[src/rtl/tm1638_frame_sequencer.sv]
// TM1638 frame sequencer: arbitrates image updates, brightness changes and periodic
// refresh, then streams the command/data bytes of one frame to the byte-serial engine.
module tm1638_frame_sequencer #(
    parameter int         REFRESH_CYCLES = 1_000_000,
    parameter logic [2:0] DEF_BRIGHT     = 3'd7
) (
    input  logic         clk,
    input  logic         rst,
    input  logic         upd_req,
    input  logic [127:0] data_in,
    output logic         upd_ack,
    input  logic         bright_req,
    input  logic [2:0]   bright_in,
    input  logic         disp_on_in,
    output logic         bright_ack,
    output logic [7:0]   tx_byte,
    output logic         tx_last,
    output logic         tx_valid,
    input  logic         tx_ready,
    input  logic         tx_idle,
    output logic         busy,
    output logic         frame_done
);
    localparam int               CNT_W    = $clog2(REFRESH_CYCLES);
    localparam logic [CNT_W-1:0] CNT_MAX  = CNT_W'(REFRESH_CYCLES - 1);
    localparam logic [7:0]       CMD_MODE = 8'h40;
    localparam logic [7:0]       CMD_ADDR = 8'hC0;

    typedef enum logic [3:0] {
        S_IDLE, S_MODE, S_WAIT_MODE, S_ADDR, S_DATA,
        S_WAIT_DATA, S_CTRL, S_WAIT_CTRL, S_DONE
    } state_t;

    state_t           state, state_nxt;
    logic [7:0]       image [16];
    logic [2:0]       bright;
    logic             disp_on;
    logic [3:0]       idx;
    logic [CNT_W-1:0] refresh_cnt;
    logic             refresh_pend;
    logic             take_upd, take_bright, start_full;
    logic [7:0]       ctrl_byte;

    assign ctrl_byte  = {4'b1000, disp_on, bright};
    assign busy       = (state != S_IDLE) && (state != S_DONE);
    assign frame_done = (state == S_DONE);

    // NOTE: every output of this block gets a default first, so no path leaves one unassigned (no latch).
    always_comb begin
        state_nxt   = state;
        take_upd    = 1'b0;
        take_bright = 1'b0;
        start_full  = 1'b0;
        tx_valid    = 1'b0;
        tx_byte     = 8'h00;
        tx_last     = 1'b0;
        case (state)
            S_IDLE: begin
                if (upd_req) begin
                    take_upd    = 1'b1;
                    take_bright = bright_req;
                    start_full  = 1'b1;
                    state_nxt   = S_MODE;
                end else if (bright_req) begin
                    take_bright = 1'b1;
                    state_nxt   = S_CTRL;
                end else if (refresh_pend) begin
                    start_full = 1'b1;
                    state_nxt  = S_MODE;
                end
            end
            S_MODE: begin
                tx_valid = 1'b1;
                tx_byte  = CMD_MODE;
                tx_last  = 1'b1;
                if (tx_ready) state_nxt = S_WAIT_MODE;
            end
            S_WAIT_MODE: if (tx_idle) state_nxt = S_ADDR;
            S_ADDR: begin
                tx_valid = 1'b1;
                tx_byte  = CMD_ADDR;
                if (tx_ready) state_nxt = S_DATA;
            end
            S_DATA: begin
                tx_valid = 1'b1;
                tx_byte  = image[idx];
                tx_last  = (idx == 4'd15);
                if (tx_ready && idx == 4'd15) state_nxt = S_WAIT_DATA;
            end
            S_WAIT_DATA: if (tx_idle) state_nxt = S_CTRL;
            S_CTRL: begin
                tx_valid = 1'b1;
                tx_byte  = ctrl_byte;
                tx_last  = 1'b1;
                if (tx_ready) state_nxt = S_WAIT_CTRL;
            end
            S_WAIT_CTRL: if (tx_idle) state_nxt = S_DONE;
            S_DONE:      state_nxt = S_IDLE;
            default:     state_nxt = S_IDLE;
        endcase
    end

    // NOTE: sequential state uses non-blocking assignments so every flop samples pre-edge values.
    always_ff @(posedge clk) begin
        if (rst) begin
            state        <= S_IDLE;
            upd_ack      <= 1'b0;
            bright_ack   <= 1'b0;
            bright       <= DEF_BRIGHT;
            disp_on      <= 1'b1;
            idx          <= 4'd0;
            refresh_cnt  <= '0;
            refresh_pend <= 1'b1;
            // NOTE: the image is a 16-byte flop array, not a RAM, so it can be cleared on reset.
            for (int i = 0; i < 16; i++) image[i] <= 8'h00;
        end else begin
            state      <= state_nxt;
            upd_ack    <= take_upd;
            bright_ack <= take_bright;
            if (take_upd) begin
                for (int i = 0; i < 16; i++) image[i] <= data_in[127-8*i -: 8];
            end
            if (take_bright) begin
                bright  <= bright_in;
                disp_on <= disp_on_in;
            end
            if (start_full) idx <= 4'd0;
            else if (state == S_DATA && tx_ready) idx <= idx + 4'd1;
            // A frame start wins over a coincident wrap; a wrap mid-frame stays pending.
            if (start_full) begin
                refresh_cnt  <= '0;
                refresh_pend <= 1'b0;
            end else if (refresh_cnt == CNT_MAX) begin
                refresh_cnt  <= '0;
                refresh_pend <= 1'b1;
            end else begin
                refresh_cnt <= refresh_cnt + CNT_W'(1);
            end
        end
    end
endmodule

[config.mk]
export PLATFORM = asap7
export DESIGN_NAME = tm1638_frame_sequencer
export DESIGN_NICKNAME = d
export VERILOG_FILES = /design/src/rtl/tm1638_frame_sequencer.sv
export SDC_FILE = /design/constraint.sdc
export NUM_CORES = 1
export LEC_CHECK = 0
export BUFFER_PORTS_ARGS = -buffer_cell BUFx2_ASAP7_75t_R
export CAP_MARGIN = 0
export CORE_UTILIZATION = 55
export CORNER = TC
export CTS_CLUSTER_SIZE = 14
export DETAILED_ROUTE_END_ITERATION = 16
export GPL_TIMING_DRIVEN = 0
export PLACE_DENSITY = 0.8
export RECOVER_POWER = 25
export SETUP_SLACK_MARGIN = 2.0
export SYNTH_ARGS = -nofsm -noshare
export SYNTH_HDL_FRONTEND = slang
export SYNTH_SLANG_ARGS = --single-unit
[constraint.sdc]
# times in ps, capacitances in fF
create_clock -name clk -period 870 [get_ports clk]
set_clock_uncertainty 5 [all_clocks]
set_input_delay 43.5 -clock clk [delete_from_list [all_inputs] [get_ports clk]]
set_output_delay 43.5 -clock clk [all_outputs]
set_load 1 [all_outputs]
* Yosys cells after proc, flatten, opt, wreduce, memory -nomap -nowiden
Memories as Yosys holds them, arrays and structs flattened. A register that Yosys moved wholly into a read port is not among the register bits. Index checks and enable logic that the tools add are counted.
Storage, ports and cells: register bits after elaboration 35, RAM bits 128, input bits 138, output and inout port bits 14, word-level logic and storage cells 105, memories kept 1
Memory list:
- image | words 16, bits a word 8, rd ports 1, clocked after memory_dff 1, wr ports 16, RTL line 35 | logic [7:0] image [16];
Operators by class: add/subtract/negate cells 2, eq/ne operators 19, multiplexer cells 48, bitwise gates (word level) 16, reduce and logical (&&, ||, !) cells 11
Operator list (number):
- two-way mux 8 bit | 16
- two-way mux 4 bit | 12
- case mux 4 bit (8 select lines) | 1
- case mux 8 bit (4 select lines) | 1
- adder 20 x 1 -> 20 bit, second input constant | 1
- equality test 20 bit, second input constant | 1
- two-way mux 1 bit | 17
- equality test 4 x 3 -> 1 bit, second input constant | 4
- OR 1 bit | 16
- != test 2 bit, second input constant | 7
- equality test 4 x 2 -> 1 bit, second input constant | 2
- equality test 4 bit, second input constant | 2
- != test 4 bit, second input constant | 2
- AND reduction 8 bit | 1
- adder 4 x 1 -> 4 bit, second input constant | 1
- equality test 4 x 1 -> 1 bit, second input constant | 1
- logical NOT 4 bit | 1
- nonzero test 4 bit | 1
- OR reduction 2 bit | 2
- OR reduction 4 bit | 1
- logical AND 1 bit | 3
- OR reduction 3 bit | 1
- case mux 1 bit (2 select lines) | 1
- nonzero test 2 bit | 1

* Depth between registers and ports, before layout
Gate-level depths: netlist (run 1).
depth after elaboration 6, depth in mapped cells 7, depth with buffers taken out 5

* Worst setup path after synthesis (run 1)
OpenSTA, ideal clock, no wires.
path kind register to output, start point register (tool-made name), end point output tx_byte[4], arrival time 255.4 ps, required time 821.5 ps, setup slack 566.1 ps, stages on the path, launching flop included 8, buffers on the path 3, cells stage by stage DFFHQNx1 BUFx3 BUFx4f BUFx3 NAND2x1 OA211x2 OR3x1 AO33x2
RTL lines:
- end: declaration | RTL line 16 | output logic [7:0] tx_byte,

==> implementation parameters, run 1 <==
Parameter                              Value

Status
  Outcome ... finished clean

Yosys
  Syn avg cell area ... roughly 0.13 sq um
  Most area-hungry cell type in the Yosys netlist ... DFFHQNx1_ASAP7_75t_R
  Number of nets in the synthesized netlist ... ~960
  Distinct cells, synth ... 35
  Post-synthesis cell count ... just over 800
  Commonest register cell after synthesis ... DFFHQNx1_ASAP7_75t_R
  Synthesis warning total ... 1
  Leading post-synthesis cells by cell area ... DFFHQNx1_ASAP7_75t_R 45%, AO22x1_ASAP7_75t_R 14%, OA211x2_ASAP7_75t_R 7.1%, NAND2x1_ASAP7_75t_R 6.8%, INVx1_ASAP7_75t_R 6.2%
  Post-synthesis async set-or-reset flop share ... 0%
  Fraction of the yosys area taken by sequential cells ... 44.94%
  Area fraction of the dominant cell type after synthesis ... 44.94%
  Post-synthesis sequential element count ... 167
  Post-Synthesis Cell Area ... roughly 110 sq um

Cells and area
  Fillcell total ... roughly 860
  Growth of design area from synthesis to finish ... 36.10%
  Diode insertion count for antenna repair ... 0
  Combined flip-flop and latch cell area ... between 40 and 50 sq um
  Proportion of layout cells with a drive suffix above 1 ... slightly above 50%
  Multi-input gate area ... just under 50 sq um
  Net count, final ... around 1400

Die
  Die Span X ... roughly 16 um
  Die Height ... between 15 and 20 um
  Core ar. ... just under 200 sq um
  Die ar. ... around 260 sq um
  Starting utilization of the core area ... 56.26%
  Number of standard-cell rows in the floorplan ... between 50 and 60
  IO Count ... ~150

Critical path
  Capture point of the worst path ... tx_byte[0]
  Worst-case register-to-register setup slack ... about 550 ps
  CP endpoint kind ... output pin
  Endpoint of the worst register-to-register path ... refresh_cnt[17]$_SDFF_PP0_
  Endpoint required time on the critical path ... between 800 and 900 ps
  Type of the worst setup path ... reg2out
  Cell depth of the worst flop-to-flop path ... 5
  CP Data Arrival Time ... a little over 400 ps
  Worst reg2reg startpoint ... refresh_cnt[0]$_SDFF_PP0_
  Launching element type of the critical path ... flop
  Largest fanout on the critical path ... 10

Power and ir drop
  Switching fraction of total power ... between 20% and 30%
  Portion of total power attributed to combinational logic ... 28.7%
  Ratio of total power to cell area ... 5297 mW/mm^2
  Cell internal pwr ... 0.0005603 W
  Share of total power in sequential cells ... 42.5%
  Leakage component of the power ... 133.1 nW
  Clock Power Share ... approximately 29%
  Highest ir drop seen on vdd ... 2.000 mV
  Psw ... ~0.00022 W

Timing
  Number of setup violations in the final report ... 0
  Final hold violations ... 0
  Unrepaired setup endpoints after global routing ... false
  Post-route worst hold slack ... roughly 4.6 ps
  Worst Tran Pin Value ... 73.39 ps
  Post-route fraction of the period consumed by the critical path ... a little over half
  Final total negative setup slack ... 0 ps
  Max-slew violation count ... 0
  Remaining max-slew budget at the tightest pin ... around 77%
  Clock period minus final worst setup slack ... between 400 and 500 ps
  Highest clock rate ... 2208 MHz

Clock network
  Quantity of gates resized following cts ... 0
  Worst-skew pair later-pin latency ... 87 ps
  Clock-pin slew reported for the worst setup and hold paths after clock tree synthesis ... around 18 ps
  TritonCTS clock tree ... done
  Cell at the root of the clock tree ... BUFx4_ASAP7_75t_R
  Total clock sinks ... roughly 170
  Number of H-tree levels ... 4
  Number of buffers added by the clock tree synthesis step ... 17
  Number of buffers between clock root and the deepest sink ... 2

Hold path
  Class of the most critical hold timing path ... in2reg
  Worst Hold Path Cells ... 4

Place
  HPWL reported at the end of detailed placement ... 1917 um
  Count of buffers from port buffering ... 150
  Final GP Congestion ... between 0.5 and 0.6

Route
  Vias ... around 9500
  Vias per std cell ... around 7.0
  Antenna-violating nets left ... 0
  Detailed-route wire length ... 2936 um
  Post-route DRC violation count ... 0
  First DRT Iteration DRCs ... roughly 200
  Total iterations of the first detailed-routing run ... 4
  Drt wl/cell ... ~2.2 um

Global routing
  Vias in the first global route ... 8783
  Largest net degree at the start of global routing ... 17
  Sum of overflow across all layers after global routing ... 0
  First-pass GRT wire length ... ~4400 um
  GRT Overall Usage ... between 10% and 20%

Run
  Number of max-cap violations ... 0
stage by stage:
stage	power, W	instance area (sq um)	util (%)	cells	setup WS [ps]
floorplan	0.0004950	108.4	-	818	566.1
global placement	0.0005352	122.3	63.49	1070	514.0
detailed placement	0.0005366	122.3	63.49	1070	514.9
CTS	0.0007713	144.5	75.04	1324	423.7
global route	0.0007984	147.5	76.58	1365	406.0
finish	0.0007811	147.5	76.58	1365	417.2
sequential cells by signal, summed over array words and instances (netlist names), named ones only:
| name | count |
|---|---|
| idx | 4 |
| disp_on | 1 |
| refresh_cnt | 20 |
| image | 128 |
| bright | 3 |
| refresh_pend | 1 |
| state | 4 |
| bright_ack | 1 |
| upd_ack | 1 |
how the worst min path moves through the flow:
stage / from / to / slack [ps]
finish: data_in[8] / image[14][0]$_SDFFCE_PP0P_ / 5
global placement: refresh_cnt[4]$_SDFF_PP0_ / refresh_cnt[4]$_SDFF_PP0_ / 60
floorplan: data_in[125] / image[0][5]$_SDFFCE_PN0P_ / 45
global route: data_in[8] / image[14][0]$_SDFFCE_PP0P_ / -0.2
CTS: data_in[118] / image[1][6]$_SDFFCE_PN0P_ / -26
detailed placement: refresh_cnt[4]$_SDFF_PP0_ / refresh_cnt[4]$_SDFF_PP0_ / 60
area by class of cell:
| class | count | area share (%) |
|---|---|---|
| tap | 102 | 2.017 |
| inverter | 154 | 4.567 |
| buffer | 58 | 2.956 |
| timing repair buffer | 413 | 20.42 |
| clock buffer | 27 | 3.786 |
| clock inverter | 5 | 0.3262 |
| sequential | 167 | 33.02 |
| multi-input combinational | 439 | 32.91 |
logic make-up (layout without fill, tap and decap cells):
kind of cell	Yosys count	in the layout	synth area share, %
DFF	167	167	44.94
and+or+nand+nor	188	188	15.66
buffers and inverters	212	657	10.25
xor gates and xnor gates	7	7	1.036
AOI/OAI and AO/OA	244	244	28.11
timing repair:
item | CTS | global route
endpoints found under the setup margin | 0 | 0
hold buffers | 222 | 41
hold endpoints to repair | 133 | 22
setup buffers | 0 | 0
power groups by stage:
stage	Sequential [W]	Combinational, W	Clock (W)
5_1_grt	0.000334	0.000233	0.000231
3_3_place_gp	0.000339	0.000196	0
2_1_floorplan	0.000336	0.000158	0
4_1_cts	0.000332	0.000215	0.000225
6_report	0.000332	0.000224	0.000225
3_5_place_dp	0.000339	0.000197	0
Yosys cell counts, types with 6 or more instances:
master and count:
OR2x2_ASAP7_75t_R 10, AO21x1_ASAP7_75t_R 17, NOR2x1_ASAP7_75t_R 8, AND3x1_ASAP7_75t_R 27
NAND2x1_ASAP7_75t_R 84, OR3x1_ASAP7_75t_R 25, OA211x2_ASAP7_75t_R 66, BUFx3_ASAP7_75t_R 7
AO22x1_ASAP7_75t_R 118, AO22x2_ASAP7_75t_R 10, DFFHQNx1_ASAP7_75t_R 167, AND2x2_ASAP7_75t_R 11
OAI21x1_ASAP7_75t_R 6, OA21x2_ASAP7_75t_R 9, OA33x2_ASAP7_75t_R 8, INVx1_ASAP7_75t_R 154
AND4x1_ASAP7_75t_R 6, OR4x1_ASAP7_75t_R 8, BUFx2_ASAP7_75t_R 50
metal layers:
metal	wire [um]	part of all wire, %	vias to the layer above	track usage (%)
M6	0	0	0	0
M2	1014	35	5000	30.89
M3	1444	49	724	26.62
M5	127	4.3	0	4.473
M4	349	12	120	3.614
M1	-	-	3687	-
M7	0	0	-	0
worst max-delay path, stage by stage (launching register included):
cell and delay (ps):
DFFHQNx1_ASAP7_75t_R 72, INVx1_ASAP7_75t_R 33, BUFx2_ASAP7_75t_R 40, OA211x2_ASAP7_75t_R 43, OA33x2_ASAP7_75t_R 42, AO21x1_ASAP7_75t_R 26
OA211x2_ASAP7_75t_R 39, BUFx2_ASAP7_75t_R 22
layout by cell type, fill, tap and decap left out, types with 2 or more instances in the layout:
cell,netlist,final
BUFx2_ASAP7_75t_R,50,466
DFFHQNx1_ASAP7_75t_R,167,167
INVx1_ASAP7_75t_R,154,154
AO22x1_ASAP7_75t_R,118,118
NAND2x1_ASAP7_75t_R,84,84
OA211x2_ASAP7_75t_R,66,66
AND3x1_ASAP7_75t_R,27,27
OR3x1_ASAP7_75t_R,25,26
BUFx10_ASAP7_75t_R,0,18
AO21x1_ASAP7_75t_R,17,17
AND2x2_ASAP7_75t_R,11,11
OR2x2_ASAP7_75t_R,10,10
AO22x2_ASAP7_75t_R,10,10
OA21x2_ASAP7_75t_R,9,9
NOR2x1_ASAP7_75t_R,8,8
OA33x2_ASAP7_75t_R,8,8
OR4x1_ASAP7_75t_R,8,8
BUFx3_ASAP7_75t_R,7,6
AND4x1_ASAP7_75t_R,6,6
OAI21x1_ASAP7_75t_R,6,6
XOR2x2_ASAP7_75t_R,5,5
BUFx4f_ASAP7_75t_R,1,4
AO33x2_ASAP7_75t_R,3,3
OR2x4_ASAP7_75t_R,3,3
BUFx24_ASAP7_75t_R,0,3
AO32x1_ASAP7_75t_R,2,2
XNOR2x2_ASAP7_75t_R,2,2
OA31x2_ASAP7_75t_R,2,2
INVx6_ASAP7_75t_R,0,2
INVx3_ASAP7_75t_R,0,2
Power figures use the tool's default switching activity.
==> run 2: changes to the inputs <==
==> constraint.sdc (replaced) <==
# times in ps, capacitances in fF
create_clock -name clk -period 470 [get_ports clk]
set_clock_uncertainty 5 [all_clocks]
set_input_delay 23.5 -clock clk [delete_from_list [all_inputs] [get_ports clk]]
set_output_delay 23.5 -clock clk [all_outputs]
set_load 1 [all_outputs]
==> run 2 against run 1 <==
Worst hold slack worse by 3.1 ps. Critical path depth unchanged. Total power up 97%. Via count up 13%. Cell count up 13%. Global-route usage down 0.17 points. Utilization up 6.6 points. Register-to-register slack worse by 410 ps. Die area unchanged. Sequential share of layout area down 2.6 points. Largest cell class unchanged.
==> implementation parameters, run 2 (synthesized netlist as in run 1, its figures left out) <==
Parameter                              Value

Clock network
  Total clock sinks ... 167 (unchanged)
  Clock-pin slew reported for the worst setup and hold paths after clock tree synthesis ... 19 ps (+2 ps)
  Worst-skew pair later-pin latency ... 87 ps (about the same)
  Cell at the root of the clock tree ... BUFx4_ASAP7_75t_R
  Number of buffers between clock root and the deepest sink ... 2 (unchanged)
  Number of buffers added by the clock tree synthesis step ... 17 (unchanged)
  Number of H-tree levels ... 4 (unchanged)
  TritonCTS clock tree ... done
  Quantity of gates resized following cts ... 0 (unchanged)

Route
  Vias ... 10815 (+13%)
  M2 routed wirelength after detailed routing ... 1057 um (+4.2%)
  M3 layer wire length in the routed design ... 1687 um (+17%)
  Post-route DRC violation count ... 0 (unchanged)
  Drt wl/cell ... 2.191 um (+1.9%)
  Wire length on M4 ... 465 um (+33%)
  Vias per std cell ... 7.027 (+0.64%)
  Total iterations of the first detailed-routing run ... 6 (+2)
  Antenna-violating nets left ... 0 (unchanged)
  Detailed-route wire length ... 3372 um (+15%)
  First DRT Iteration DRCs ... 227 (+15%)

Die
  Die Height ... 16.04 um (unchanged)
  Die Span X ... 16.04 um (unchanged)
  Die ar. ... 257.2 sq um (unchanged)
  Starting utilization of the core area ... 56.26% (unchanged)
  Number of standard-cell rows in the floorplan ... 51 (unchanged)
  Core ar. ... 192.6 sq um (unchanged)
  IO Count ... 152 (unchanged)

Timing
  Remaining max-slew budget at the tightest pin ... 76.63% (-0.44 points)
  Post-route fraction of the period consumed by the critical path ... 93.04%
  Final hold violations ... 0 (unchanged)
  Unrepaired setup endpoints after global routing ... false
  Worst Tran Pin Value ... 74.78 ps (+1.397 ps)
  Highest clock rate ... between 2000 and 2500 MHz
  Clock period minus final worst setup slack ... 437.3 ps
  Final total negative setup slack ... 0 ps (unchanged)
  Number of setup violations in the final report ... 0 (unchanged)
  Max-slew violation count ... 0 (unchanged)

Cells and area
  Proportion of layout cells with a drive suffix above 1 ... 56.44% (+6.0 points)
  Growth of design area from synthesis to finish ... 47.79%
  Fillcell total ... 714 (-17%)
  Top Registers ... image: 128 flops, refresh_cnt: 20 flops
  Net count, final ... 1562 (+13%)
  Top reg by flops ... image
  Number of flip-flops in the largest register ... 128 (unchanged)
  Top library cells by usage in the layout, fill and taps aside ... 641 x BUFx2_ASAP7_75t_R, 167 x DFFHQNx1_ASAP7_75t_R, 154 x INVx1_ASAP7_75t_R
  Most common cell after layout, fill and taps aside ... BUFx2_ASAP7_75t_R
  Diode insertion count for antenna repair ... 0 (unchanged)

Critical path
  Endpoint required time on the critical path ... 442 ps (-380 ps)
  CP endpoint kind ... output pin
  Slowest cell delay on critical path ... 72 ps (about the same)
  CP Data Arrival Time ... 409 ps (+4 ps)
  Type of the worst setup path ... reg2out
  Max stage delay cell, worst path ... DFFHQNx1_ASAP7_75t_R
  Crit path cell chain ... INVx1 -> BUFx2 -> OA211x2 -> OA33x2 -> AO21x1 -> OA211x2 -> BUFx2
  Launching element type of the critical path ... flop
  Largest fanout on the critical path ... 10 (unchanged)

Status
  Outcome ... finished clean

Hold path
  Class of the most critical hold timing path ... in2reg

Power and ir drop
  Leakage component of the power ... 150.3 nW (+13%)
  Highest ir drop seen on vdd ... 3.600 mV (+80%)
  Ratio of total power to cell area ... 9600 mW/mm^2 (+81%)
  Total chip power ... 0.001537 W (+97%)

Global routing
  Vias in the first global route ... 8674 (-1.2%)
  Sum of overflow across all layers after global routing ... 0 (unchanged)
  GRT Overall Usage ... 13.26% (-0.17 points)
  Largest net degree at the start of global routing ... 17 (unchanged)
  First-pass GRT wire length ... 4352 um (-1.2%)

Run
  Number of max-cap violations ... 0 (unchanged)

Place
  Final GP Congestion ... 0.5963 (unchanged)
  HPWL reported at the end of detailed placement ... 1917 um (unchanged)
  Count of buffers from port buffering ... 150 (unchanged)
run 2: cell count changes in the layout (fill, tap and decap cells not counted):
| cell | before | now |
|---|---|---|
| BUFx3_ASAP7_75t_R | 6 | 5 |
| BUFx2_ASAP7_75t_R | 466 | 641 |
run 2: critical path: cells and delay by family, from the launching register on:
kind | cells | cell delay (ps)
buffers and inverters | 3 | 98
AOI/OAI and AO/OA | 4 | 149
DFF | 1 | 72
run 2: per-layer routing:
| layer | share of wire, % | vias to the layer above | GRT usage (%) |
|---|---|---|---|
| M7 | 0 | - | 0 |
| M6 | 0.030 | 0 | 0 |
| M5 | 4.8 | 4 | 3.751 |
| M4 | 14 | 166 | 3.856 |
| M3 | 50 | 1022 | 26.07 |
| M2 | 31 | 5588 | 31.08 |
| M1 | - | 4035 | - |
run 2: metrics by stage:
stage	hold slack [ps]	instances	area [sq um]	utilization, %	setup WS (ps)
2_1_floorplan	25.12	818	108.4	-	172.5
3_3_place_gp	42.03	1070	122.3	63.49	134.0
3_5_place_dp	42.32	1070	122.3	63.49	134.9
4_1_cts	-47.43	1324	144.5	75.04	43.70
5_1_grt	-1.548	1539	160.1	83.16	24.60
6_report	1.475	1539	160.1	83.16	32.73
run 2: what timing repair did:
action | in CTS | in global routing
setup buffers | 0 | 0
hold buffers | 222 | 215
hold endpoints to repair | 139 | 94
setup endpoints to repair | 0 | 0
run 2: cell type report:
| class | instances | area, sq um | share of cell area [%] |
|---|---|---|---|
| flip-flops and latches | 167 | 48.70 | 30.41 |
| multi-input cells | 439 | 48.54 | 30.31 |
| repair buffers | 587 | 42.79 | 26.72 |
| inverters | 154 | 6.736 | 4.206 |
| clock buffers | 27 | 5.584 | 3.487 |
| plain buffers | 58 | 4.345 | 2.713 |
| well taps | 102 | 2.974 | 1.857 |
| clock inverters | 5 | 0.4811 | 0.3004 |
run 2: worst paths after layout:
check / startpoint / endpoint / slack (ps) / cells after the start
setup / recovery: flop / tx_byte[3] / 33 / 7
hold / removal: data_in[9] / image[14][1]$_SDFFCE_PP0P_ / 1 / 5
hold reg to reg: refresh_cnt[4]$_SDFF_PP0_ / refresh_cnt[4]$_SDFF_PP0_ / 61 / 2
setup reg to reg: state[1]$_SDFFE_PP0P_ / image[7][0]$_SDFFCE_PN0P_ / 136 / 8
run 2: report_power, final:
group	switching, W	total (W)	internal [W]
sequential	0.0000480	0.000618	0.000570
clock	0.000171	0.000423	0.000252
combinational	0.000227	0.000496	0.000270
